[src/rtl/cpu_run_monitor.sv]
// cpu_run_monitor
//   Run/halt monitor for the RISC-V CPU. After a start pulse it counts clock
//   cycles until a sentinel value appears on one watched register tap. When
//   the halt condition is met it latches the result tap, the cycle count and
//   a snapshot of every tap. If the CPU never halts, a watchdog ends the run.
//
// Ports
//   clk          in   rising-edge clock
//   reset        in   asynchronous reset, active low (0 = reset)
//   start        in   begin or restart a run (level, sampled at the edge)
//   ack          in   return from DONE/TIMEOUT to IDLE
//   watch_bus    in   NUM_CH taps, channel k = [k*XLEN +: XLEN]
//   busy         out  1 while running
//   done         out  1 after the halt sentinel has been qualified
//   timeout      out  1 after the watchdog has fired
//   overflow     out  sticky: cycle_count saturated during this run
//   result       out  RESULT_CH tap latched at halt/timeout
//   cycle_count  out  cycles elapsed in the current or last run
//   snap_bus     out  all taps latched at halt/timeout
module cpu_run_monitor #(
    parameter int unsigned     XLEN       = 32,
    parameter int unsigned     NUM_CH     = 4,
    parameter int unsigned     HALT_CH    = 2,
    parameter int unsigned     RESULT_CH  = 1,
    parameter logic [XLEN-1:0] HALT_VALUE = '1,
    parameter int unsigned     HALT_HOLD  = 1,
    parameter int unsigned     CNT_W      = 16,
    parameter int unsigned     TIMEOUT    = 1000
) (
    input  logic                   clk,
    input  logic                   reset,
    input  logic                   start,
    input  logic                   ack,
    input  logic [NUM_CH*XLEN-1:0] watch_bus,
    output logic                   busy,
    output logic                   done,
    output logic                   timeout,
    output logic                   overflow,
    output logic [XLEN-1:0]        result,
    output logic [CNT_W-1:0]       cycle_count,
    output logic [NUM_CH*XLEN-1:0] snap_bus
);

    // The hold counter never has to exceed HALT_HOLD.
    localparam int unsigned HOLD_W = (HALT_HOLD < 2) ? 1 : $clog2(HALT_HOLD + 1);

    // The watchdog is active only when its limit is reachable by the counter.
    localparam longint unsigned CNT_MAX = (64'd1 << CNT_W) - 64'd1;
    localparam bit              TO_EN   = (TIMEOUT != 0) && (64'(TIMEOUT) <= CNT_MAX);

    typedef enum logic [1:0] {
        S_IDLE,
        S_RUN,
        S_DONE,
        S_TOUT
    } state_t;

    state_t                   r_state;
    state_t                   w_state_next;
    logic [CNT_W-1:0]         r_cnt;
    logic                     r_ovf;
    logic [HOLD_W-1:0]        r_hold;
    logic [XLEN-1:0]          r_result;
    logic [NUM_CH*XLEN-1:0]   r_snap;

    logic [XLEN-1:0]          w_halt_tap;
    logic [XLEN-1:0]          w_res_tap;
    logic                     w_match;
    logic [HOLD_W-1:0]        w_hold_inc;
    logic                     w_halt;
    logic                     w_cnt_sat;
    logic [CNT_W-1:0]         w_cnt_inc;
    logic                     w_wdog;
    logic                     w_latch;
    logic                     w_clear;

    assign w_halt_tap = watch_bus[HALT_CH*XLEN +: XLEN];
    assign w_res_tap  = watch_bus[RESULT_CH*XLEN +: XLEN];
    assign w_match    = (w_halt_tap == HALT_VALUE);
    assign w_hold_inc = r_hold + HOLD_W'(1);
    // The edge that completes the hold run is itself the halting edge.
    assign w_halt     = w_match && (w_hold_inc == HOLD_W'(HALT_HOLD));

    assign w_cnt_sat  = (r_cnt == '1);
    assign w_cnt_inc  = w_cnt_sat ? r_cnt : r_cnt + CNT_W'(1);
    // Compare the post-increment count so that the limit edge itself fires.
    assign w_wdog     = TO_EN && (w_cnt_inc == CNT_W'(TIMEOUT));

    always_ff @(posedge clk or negedge reset) begin
        if (!reset) begin
            r_state <= S_IDLE;
        end else begin
            r_state <= w_state_next;
        end
    end

    always_comb begin
        w_state_next = r_state;
        w_latch      = 1'b0;
        w_clear      = 1'b0;
        case (r_state)
            S_IDLE: begin
                if (start) begin
                    w_state_next = S_RUN;
                    w_clear      = 1'b1;
                end
            end
            S_RUN: begin
                // Halt takes priority over the watchdog on the same edge.
                if (w_halt) begin
                    w_state_next = S_DONE;
                    w_latch      = 1'b1;
                end else if (w_wdog) begin
                    w_state_next = S_TOUT;
                    w_latch      = 1'b1;
                end
            end
            S_DONE, S_TOUT: begin
                // Restart beats release when both arrive together.
                if (start) begin
                    w_state_next = S_RUN;
                    w_clear      = 1'b1;
                end else if (ack) begin
                    w_state_next = S_IDLE;
                end
            end
            default: begin
                w_state_next = S_IDLE;
            end
        endcase
    end

    always_ff @(posedge clk or negedge reset) begin
        if (!reset) begin
            r_cnt    <= '0;
            r_ovf    <= 1'b0;
            r_hold   <= '0;
            r_result <= '0;
            r_snap   <= '0;
        end else if (w_clear) begin
            // result/snapshot survive a restart until the next latch.
            r_cnt  <= '0;
            r_ovf  <= 1'b0;
            r_hold <= '0;
        end else if (r_state == S_RUN) begin
            r_cnt <= w_cnt_inc;
            if (w_cnt_sat) begin
                r_ovf <= 1'b1;
            end
            r_hold <= w_match ? w_hold_inc : '0;
            if (w_latch) begin
                r_result <= w_res_tap;
                r_snap   <= watch_bus;
            end
        end
    end

    assign busy        = (r_state == S_RUN);
    assign done        = (r_state == S_DONE);
    assign timeout     = (r_state == S_TOUT);
    assign overflow    = r_ovf;
    assign result      = r_result;
    assign cycle_count = r_cnt;
    assign snap_bus    = r_snap;

endmodule
[config.mk]
export PLATFORM = ihp-sg13g2
export DESIGN_NAME = cpu_run_monitor
export DESIGN_NICKNAME = d
export VERILOG_FILES = /design/src/rtl/cpu_run_monitor.sv
export SDC_FILE = /design/constraint.sdc
export NUM_CORES = 1
export LEC_CHECK = 0
export ABC_AREA = 1
export BUFFER_PORTS_ARGS = -buffer_cell sg13g2_buf_2
export CAP_MARGIN = 20
export CELL_PAD_IN_SITES_DETAIL_PLACEMENT = 0
export CELL_PAD_IN_SITES_GLOBAL_PLACEMENT = 1
export CORE_MARGIN = 25
export CORE_UTILIZATION = 38
export CTS_CLUSTER_DIAMETER = 40
export DETAILED_ROUTE_END_ITERATION = 10
export PLACE_DENSITY_LB_ADDON = 0.1
export SYNTH_ARGS = -nofsm -noshare
export SYNTH_HDL_FRONTEND = slang
export SYNTH_SLANG_ARGS = --single-unit
[constraint.sdc]
create_clock -name clk -period 2.2 [get_ports clk]
set_input_delay 0.22 -clock clk [delete_from_list [all_inputs] [get_ports clk]]
set_output_delay 0.22 -clock clk [all_outputs]
set_load 0.02 [all_outputs]
==> results of run 1 <==
[timing repair]
| action | CTS | global route |
|---|---|---|
| gates cloned | 0 | 0 |
| pin swaps | 3 | 4 |
| endpoints found under the hold margin | 53 | 16 |
| hold buffers | 53 | 16 |
| setup buffers | 7 | 5 |
| resized for setup | 3 | 39 |
| endpoints found under the setup margin | 16 | 117 |
[cell type report]
type                    count  area share
clock inverters            12     0.00369
multi-input cells         364       0.176
inverters                 149      0.0459
clock buffers              49      0.0850
flip-flops and latches    148       0.410
repair buffers            480       0.279
[cell usage after synthesis (all sizes together)]
cell type	count	area, sq um
a22oi	10	108
and2	1	9.07
nor2	11	79.8
a21o	1	12.7
a21oi	7	63.5
nand2	160	1170
xnor2	6	87.1
xor2	2	29.0
nor4	1	10.9
nor2b	4	36.3
inv	149	811
nand4	11	120
nor3	6	76.2
nand3	9	81.6
dfrbpq	148	7250
nand3b	2	25.4
buf	64	1150
o21ai	133	1210
[through the flow]
| step | total power, uW | cell area, sq um | cells | setup WS [ps] |
|---|---|---|---|---|
| 2_1_floorplan | 4100 | 12300 | 725 | 302 |
| 6_report | 7600 | 17700 | 1202 | 181 |
| 3_5_place_dp | 4450 | 14700 | 1060 | -109 |
| 4_1_cts | 7640 | 17200 | 1181 | 2.96 |
| 3_3_place_gp | 4450 | 14700 | 1059 | 88.3 |
| 5_1_grt | 7870 | 17700 | 1202 | -46.5 |
[power groups by stage]
stage | Combinational (uW) | Sequential, uW | Clock [uW]
final | 697 | 3800 | 3110
after global routing | 764 | 3820 | 3290
after CTS | 690 | 3800 | 3150
after detailed placement | 628 | 3820 | 0
after global placement | 633 | 3820 | 0
after floorplan | 199 | 3900 | 0
[worst min-delay path by stage]
| stage | from | end | slack (ps) | cells past startpoint |
|---|---|---|---|---|
| after floorplan | r_hold | r_hold | 280 | 2 |
| after global placement | snap_bus[30] | snap_bus[30] | 290 | 2 |
| after detailed placement | overflow | overflow | 280 | 2 |
| after CTS | watch_bus[37] | result[5] | 0.4 | 3 |
| after global routing | watch_bus[11] | snap_bus[11] | 0.05 | 3 |
| final | watch_bus[38] | result[6] | 20 | 3 |
[sequential cells by signal, indices dropped and copies added (netlist names)]
signal       flops
result          31
overflow         1
snap_bus        97
cycle_count     16
r_hold           1
r_state          2
[kinds of logic after synthesis]
logic type | Yosys count
xor+xnor | 8
compound gates | 151
buf+inv | 213
simple gates | 205
flops | 148
[worst max-delay path, cell delays in order (launching register included)]
cell and delay, ps:
dfrbpq_2 200, nand2_2 70, nor3_2 90, nand4_1 160, buf_1 110, buf_1 70, buf_1 70, a21oi_2 80
nand2_1 60, nor2_1 60, nand2_1 50, nor2_1 70, nand2_1 70, nor2_1 80, nand2_2 70, nand2_2 60
buf_4 110, buf_8 70, buf_2 120, buf_4 130, nand2_1 60, o21ai_1 40
[routing by layer]
metal / part of all wire / GRT usage / routed length, um / up-vias
Metal4: 0.014 / 0 / 465 / 0
Metal2: 0.52 / 0.190 / 16900 / 2614
Metal3: 0.47 / 0.136 / 15200 / 56
Metal1: - / - / - / 3288
Metal5: 0 / 0 / 0 / -
==> out/metrics.cfg, run 1 <==
[run_status]
run_status=complete, but fails checks
violations=max-fanout violations

[layout]
layout_commonest_cell=buf_2
multiInputGateArea_sq_um=3120
final.fill_count=1828
nets=1324
areaGrowthSynthToFinish_pct=43.5
most-common-layout-cells=339 x buf_2, 160 x inv_1, 157 x nand2_1, 145 x dfrbpq_1, 133 x o21ai_1
final_core_util=0.555
diodes=0
register_area_sq_um=7260
drive_gt1_frac=0.345

[drt]
drt_iter0_markers=252
vias_per_cell=4.96
wire_per_inst_um=27.1
detailedRoute.firstPassIterationCount=4
num_vias=5958
drt_wl_total_um=32600
ant_nets=0
drt_drc_violations_left=0

[yosys]
syn-num-nets=857
synthesis.area_sq_um=12300
number_of_distinct_library_cell_variants_in_the_gate_level_netlist_after_synthesis=24
syn_inst=725
muxShareOfSynthArea=0
synth_comb_area_leader=buffers and inverters
synthXorXnorAreaFrac=0.00941
postSynthRegisterBits=148
synth-seq-area-share=0.588
post_synth_and_or_nand_nor_area_fraction=0.131
synth_compound_gate_area_share=0.113
synthesis.area_per_instance_sq_um=17.0
ys.warnings.count=1

[placed_design]
gpl.final_weighted_congestion=0.576
portBuffers=311
dpl.hpwl_um=26400

[pwr]
power.sequential.fraction=0.500
clockPowerShare=0.408
powerDensity_nw_per_um2=429
leakagePower_uw=1.02
power_switching_share=0.182
intPower_uw=6220
power.switching_uw=1380
worst_vdd_rail_ir_drop_mv=5.83
p_comb_frac=0.092

[sta]
timing_worst_slew_pin_value_ps=255
drv_fanout=1
layout_min_cycle_time_ps=2020
timing.final.max_slew_violations=0
fin_tns_setup_ps=0
unrepaired_setup_endpoints_after_global_routing=true
whs_ps=18.5
maxSlewHeadroom=0.898
report.final.setup_viol=0
final_cycle_share=0.918
max_clock_freq_mhz=495
timing.final.hold_violations=0
fin_worst_skew_ps=6.37

[global_routing]
global_route_wire_length_before_repair_um=46500
first_global_vias=6490
globalRouteTotalUtil=0.0800
grt_start_max_net_pins=17
grt_antenna_before_repair=0
gr-total-overflow=0

[floorplanning]
core.rowCount=47
fp.dieH_um=230
tap_cells=0
top_level_ports=312
die_area_sq_um=53000
chipWidth_um=230
start_util=0.387
core_region_area_sq_um=31900

[critical_path]
worst-endpoint-required_ps=2440
crit-reg2reg-launch=cycle_count[1]
worst_endpoint_data_arrival_time_ps=2260
startpoint_of_the_most_critical_setup_path=cycle_count[1]
reg2reg_to=snap_bus[69]
worst_setup_start_kind=flop
endpoint=snap_bus[69]
setup.worst_path.class=flop to flop
timing.reg2reg.setup_slack_ps=180
critPathCaptureType=flop
critPathMaxFanout=8
timing.reg2reg.worst_path_depth=21

[clock_tree]
htreeDepth=5
clk_path_buf_depth=3
clkTransAtPathRegs_ps=20
clock_latency_of_the_later_clocked_register_in_the_worst_skew_pair_ps=370
clockRootBuffer=buf_8
numClockSinks=148
clock_buffers_created_by_tritoncts=49
tritoncts=built

[hold_path]
hp_class=input port to flop

[flow_run]
max_cap_violations=0

(Power assumes the default switching activity.)
==> inputs of run 2 (changes only) <==
--- a/config.mk
+++ b/config.mk
@@ -12,6 +12,7 @@
 export CELL_PAD_IN_SITES_GLOBAL_PLACEMENT = 1
 export CORE_MARGIN = 25
 export CORE_UTILIZATION = 38
+export CTS_BUF_LIST = sg13g2_buf_8
 export CTS_CLUSTER_DIAMETER = 40
 export DETAILED_ROUTE_END_ITERATION = 10
 export PLACE_DENSITY_LB_ADDON = 0.1
==> run 2 against run 1 <==
- sequential share of layout area grew 3.8 points
- total power shrank 9.2%
- the flow still finishes with violations (max-fanout violations)
- flip-flop and latch count is the same
- global-route usage shrank 0.13 points
- die area is the same
- core utilization shrank 4.7 points
- largest cell class unchanged
- critical path depth shrank 3
- clock power shrank 20%
- worst setup slack lost 15 ps
- sequential power is essentially flat
==> out/metrics.cfg, run 2 (synthesis gave the netlist of run 1 again) <==
[run_status]
run_status=complete, but fails checks
violations=max-fanout violations

[drt]
routed-wl-metal3_um=15200
vias_per_cell=4.99
route.metal4.wl_um=116
drt_iter0_markers=240
routed_metal2_length_um=16500
ant_nets=0
drt_wl_total_um=31800
detailedRoute.firstPassIterationCount=4
wire_per_inst_um=28.1
num_vias=5649
drt_drc_violations_left=0

[clock_tree]
clock_buffers_created_by_tritoncts=49
numClockSinks=148
clk_path_buf_depth=3
clock_latency_of_the_later_clocked_register_in_the_worst_skew_pair_ps=300
clkTransAtPathRegs_ps=30
tritoncts=built
htreeDepth=5
hold_buffers=0
clockRootBuffer=buf_8

[sta]
fin_worst_skew_ps=6.13
report.final.setup_viol=0
drv_fanout=1
unrepaired_setup_endpoints_after_global_routing=true
max_clock_freq_mhz=492
timing.final.max_slew_violations=0
layout_min_cycle_time_ps=2030
final_cycle_share=0.924
maxSlewHeadroom=0.897
worst_slack_ps=166
timing.final.hold_violations=0
timing_worst_slew_pin_value_ps=257

[layout]
layout_commonest_cell=buf_2
areaGrowthSynthToFinish_pct=31.4
final_core_util=0.508
nets=1255
diodes=0
largest_register_ffs=97
most-common-layout-cells=339 x buf_2, 160 x inv_1, 157 x nand2_1, 145 x dfrbpq_1, 133 x o21ai_1
drive_gt1_frac=0.365

[critical_path]
cpMaxStageDelayCell=dfrbpq_2
timing.critical_path.slowest_cell_delay_ps=200
worst_setup_start_kind=flop
cp.depth=18
critPathMaxFanout=7
worst-endpoint-required_ps=2370
timing.reg2reg.setup_slack_ps=170
path_cells=nand2_2 > nor3_2 > nand4_1 > nor3_2 > nand4_1 > buf_2 > xnor2_1 > nor2_1 > nand2_1 > nor2_1 > nand2_2 > nand2_2 > buf_4 > buf_8 > buf_2 > buf_2 > nand2_1 > o21ai_1
cp_top_family=simple AND/OR/NAND/NOR gates
critical_path_buf_inv_count=5
timing.reg2reg.worst_path_depth=18
setup.worst_path.class=flop to flop
critPathCaptureType=flop
worst_endpoint_data_arrival_time_ps=2210

[floorplanning]
chipWidth_um=230
fp.dieH_um=230
tap_cells=0
core_region_area_sq_um=31900
top_level_ports=312
die_area_sq_um=53000
start_util=0.387
core.rowCount=47

[pwr]
intPower_uw=5630
leakagePower_uw=1.07
worst_vdd_rail_ir_drop_mv=9.47
powerDensity_nw_per_um2=426
p_comb_frac=0.089
power.sequential.fraction=0.550
power_switching_share=0.185
clockPowerShare=0.360
power.switching_uw=1280

[global_routing]
global_route_wire_length_before_repair_um=45300
grt_antenna_before_repair=0
first_global_vias=6291
globalRouteTotalUtil=0.0787
gr-total-overflow=0
grt_start_max_net_pins=17

[placed_design]
portBuffers=311
gpl.final_weighted_congestion=0.576
placement.setup.worst_slack_ps=-109
dpl.hpwl_um=26400

[flow_run]
max_cap_violations=0

[hold_path]
hp_class=input port to flop
worst_hold_path.num_cells=3

run 2: changes by cell type in the layout (fill, tap and decap cells not counted):
cell and change:
buf_16 -16, dlygate4sd3_1 -69, buf_8 +15, buf_1 +1
run 2: area by class of cell:
| cell class | count | area (sq um) |
|---|---|---|
| clock buffers | 49 | 1160 |
| clock inverters | 12 | 65.3 |
| multi-input cells | 364 | 3120 |
| inverters | 149 | 813 |
| flip-flops and latches | 148 | 7260 |
| repair buffers | 411 | 3800 |
| fillers | 1934 | 15700 |
run 2: per-layer routing:
metal / GRT usage / share of wire
Metal5: 0 / 0
Metal4: 0 / 0.0036
Metal3: 0.137 / 0.48
Metal2: 0.182 / 0.52
run 2: power groups by stage:
stage / Clock, uW / Combinational (uW) / Sequential, uW
6_report: 2490 / 618 / 3800
5_1_grt: 2660 / 681 / 3820
4_1_cts: 2530 / 631 / 3800
3_5_place_dp: 0 / 628 / 3820
3_3_place_gp: 0 / 633 / 3820
2_1_floorplan: 0 / 199 / 3900
run 2: worst reg2reg max path: cells and delay by family, from the launching register on:
family,cells,stage delay (ps)
buf+inv,5,550
xor+xnor,1,110
compound gates,1,40
flops,1,200
simple gates,11,1020
run 2: timing repair:
item,in CTS,in global routing
endpoints found under the hold margin,0,0
pin swaps,3,4
setup endpoints to repair,16,116
setup buffers,7,5
resized for setup,3,36
run 2: per-stage QoR:
step / TNS, ps / hold slack (ps) / cell area [sq um] / power (uW) / std cells
after floorplan: 0 / 281 / 12300 / 4100 / 725
after global placement: 0 / 287 / 14700 / 4450 / 1059
after detailed placement: -1230 / 285 / 14700 / 4450 / 1060
after CTS: 0 / 58.0 / 16000 / 6960 / 1128
after global routing: -568 / 47.6 / 16200 / 7160 / 1133
final: 0 / 78.8 / 16200 / 6910 / 1133
run 2: path summary, 6_finish.rpt:
check | from | endpoint
worst max-delay path | cycle_count[1] | snap_bus[113]
worst min-delay path | watch_bus[55] | result[23]
worst max register to register | cycle_count[1] | snap_bus[113]
worst min register to register | overflow | overflow
max in group asynchronous | reset | result[9]
min in group asynchronous | reset | snap_bus[28]
==> inputs of run 3 (changes only) <==
--- a/config.mk
+++ b/config.mk
@@ -10,6 +10,7 @@
 export CAP_MARGIN = 20
 export CELL_PAD_IN_SITES_DETAIL_PLACEMENT = 0
 export CELL_PAD_IN_SITES_GLOBAL_PLACEMENT = 1
+export CORE_ASPECT_RATIO = 2
 export CORE_MARGIN = 25
 export CORE_UTILIZATION = 38
 export CTS_BUF_LIST = sg13g2_buf_8
==> run 3 against run 2 <==
- the flow still finishes with violations (max-fanout violations)
- flip-flop and latch count stayed put
- routed wire length is 2.7% higher
- sequential share of layout area hardly changed
- sequential power hardly changed
- total power is 0.33% higher
- core utilization is 0.34 points lower
- final cell count hardly changed
- critical endpoint is now snap_bus[93]
==> out/metrics.cfg, run 3 (synthesis gave the netlist of run 1 again) <==
[hold_path]
hp-start=watch_bus[17]
worst_hold_path.num_cells=3
hp_class=input port to flop

[sta]
final_cycle_share=0.942
timing.final.max_slew_violations=0
report.final.setup_viol=0
timing.final.hold_violations=0
layout_min_cycle_time_ps=2070
timing_worst_slew_pin_value_ps=346
drv_fanout=1
fin_worst_skew_ps=4.07
unrepaired_setup_endpoints_after_global_routing=true
whs_ps=80.6
maxSlewHeadroom=0.862
max_clock_freq_mhz=483

[layout]
most-common-layout-cells=331 x buf_2, 160 x inv_1, 155 x nand2_1, 144 x dfrbpq_1, 133 x o21ai_1
nets=1254
areaGrowthSynthToFinish_pct=31.4
layout_commonest_cell=buf_2
final_cell_count_no_fill=1132
multiInputGateArea_sq_um=3130
register_area_sq_um=7260
final_core_util=0.505
fin_area_sq_um=16200
drive_gt1_frac=0.366
largest_register_ffs=97
diodes=0
final.fill_count=1965

[placed_design]
detailed_place.area_sq_um=14800
gpl.final_weighted_congestion=0.596
portBuffers=311
dpl.hpwl_um=27300
post-place-cells=1062

[pwr]
worst_vdd_rail_ir_drop_mv=10.1
power.sequential.fraction=0.549
clockPowerShare=0.361
power.switching_uw=1300
leakagePower_uw=1.08
power_switching_share=0.187
p_comb_frac=0.089
intPower_uw=5630
powerDensity_nw_per_um2=428

[clock_tree]
clkTransAtPathRegs_ps=30
clockRootBuffer=buf_8
numClockSinks=148
htreeDepth=5
clk_path_buf_depth=3
clock_buffers_created_by_tritoncts=49
hold_buffers=0
tritoncts=built
clock_latency_of_the_later_clocked_register_in_the_worst_skew_pair_ps=300

[floorplanning]
core_region_area_sq_um=32100
die_area_sq_um=54100
core.rowCount=67
tap_cells=0
start_util=0.384
chipWidth_um=177
fp.dieH_um=305
top_level_ports=312

[critical_path]
critPathMaxFanout=8
crit-reg2reg-launch=cycle_count[0]
cpMaxStageDelayCell=dfrbpq_2
critical_path_buf_inv_count=5
timing.reg2reg.worst_path_depth=17
setup.worst_path.class=flop to flop
timing.critical_path.slowest_cell_delay_ps=210
critPathCaptureType=flop
startpoint_of_the_most_critical_setup_path=cycle_count[0]
path_cells=nand2_2 > nor3_2 > nand4_1 > nor3_2 > nand4_1 > buf_2 > nor3_2 > nand3_1 > buf_1 > nand2_2 > nor2_2 > nand2_2 > nand2_2 > buf_8 > buf_8 > buf_1 > o21ai_1
cp_top_family=simple AND/OR/NAND/NOR gates
critPathMostFrequentCell=nand2_2
worst-endpoint-required_ps=2370
worst_setup_start_kind=flop
worst_endpoint_data_arrival_time_ps=2240
cp.depth=17

[drt]
drt_wl_total_um=32600
drt_iter0_markers=213
drt_drc_violations_left=0
vias_per_cell=5.13
num_vias=5810
wire_per_inst_um=28.8
detailedRoute.firstPassIterationCount=4
ant_nets=0

[global_routing]
grt_antenna_before_repair=0
grt_start_max_net_pins=17
globalRouteTotalUtil=0.0807
first_global_vias=6230
global_route_wire_length_before_repair_um=46800
gr-total-overflow=0

[run_status]
run_status=complete, but fails checks
violations=max-fanout violations

[flow_run]
max_cap_violations=0

-- run 3: cell count changes in the layout (fill, tap and decap cells not counted), moves of 2 or more --
cell,previous run,this run
buf_2,339,331
nand2_2,3,5
nor2_2,0,2
buf_8,59,56
nor2_1,11,9
nand2_1,157,155
buf_1,57,60
buf_4,5,12
-- run 3: power by group through the flow --
stage | clock network [uW] | registers, uW | logic (uW)
after floorplan | 0 | 3900 | 199
after global placement | 0 | 3820 | 628
after detailed placement | 0 | 3830 | 624
after CTS | 2540 | 3800 | 627
after global routing | 2680 | 3820 | 685
final | 2500 | 3810 | 619
-- run 3: metal layers --
layer	vias up	GRT usage	wire length, um	part of all wire
Metal1	3157	-	-	-
Metal2	2607	0.191	16500	0.51
Metal3	46	0.136	15700	0.48
Metal4	0	0	429	0.013
Metal5	-	0	0	0
-- run 3: worst register-to-register path, stage delays in order (launching register included) --
cell      delay [ps]
dfrbpq_2         210
nand2_2           70
nor3_2            90
nand4_1          170
nor3_2           180
nand4_1          150
buf_2            120
nor3_2           110
nand3_1          120
buf_1            100
nand2_2           40
nor2_2            30
nand2_2           40
nand2_2           80
buf_8            110
buf_8             90
buf_1            120
o21ai_1          100
-- run 3: cell type report --
class,instances,area share
sequential,148,0.448
timing repair buffer,410,0.233
multi-input combinational,364,0.193
clock buffer,49,0.0713
inverter,149,0.0502
clock inverter,12,0.00403
-- run 3: metrics by stage --
step | total power (uW) | TNS [ps] | setup WS, ps
detailed placement | 4450 | 0 | 45.0
floorplan | 4100 | 0 | 302
finish | 6930 | 0 | 129
global placement | 4450 | 0 | 127
global route | 7190 | -48.1 | -17.6
CTS | 6970 | 0 | 14.2
-- run 3: path summary, 6_finish.rpt --
kind                                 to  slack, ps
max reg2reg                snap_bus[93]        130
min                        snap_bus[17]         80
max                        snap_bus[93]        130
max in group asynchronous  snap_bus[92]       1290
min reg2reg                    overflow        290
min in group asynchronous  snap_bus[24]        180
-- run 3: what timing repair did --
item	CTS	global route
gates resized for setup	0	38
setup endpoints to repair	0	122
setup buffers	0	9
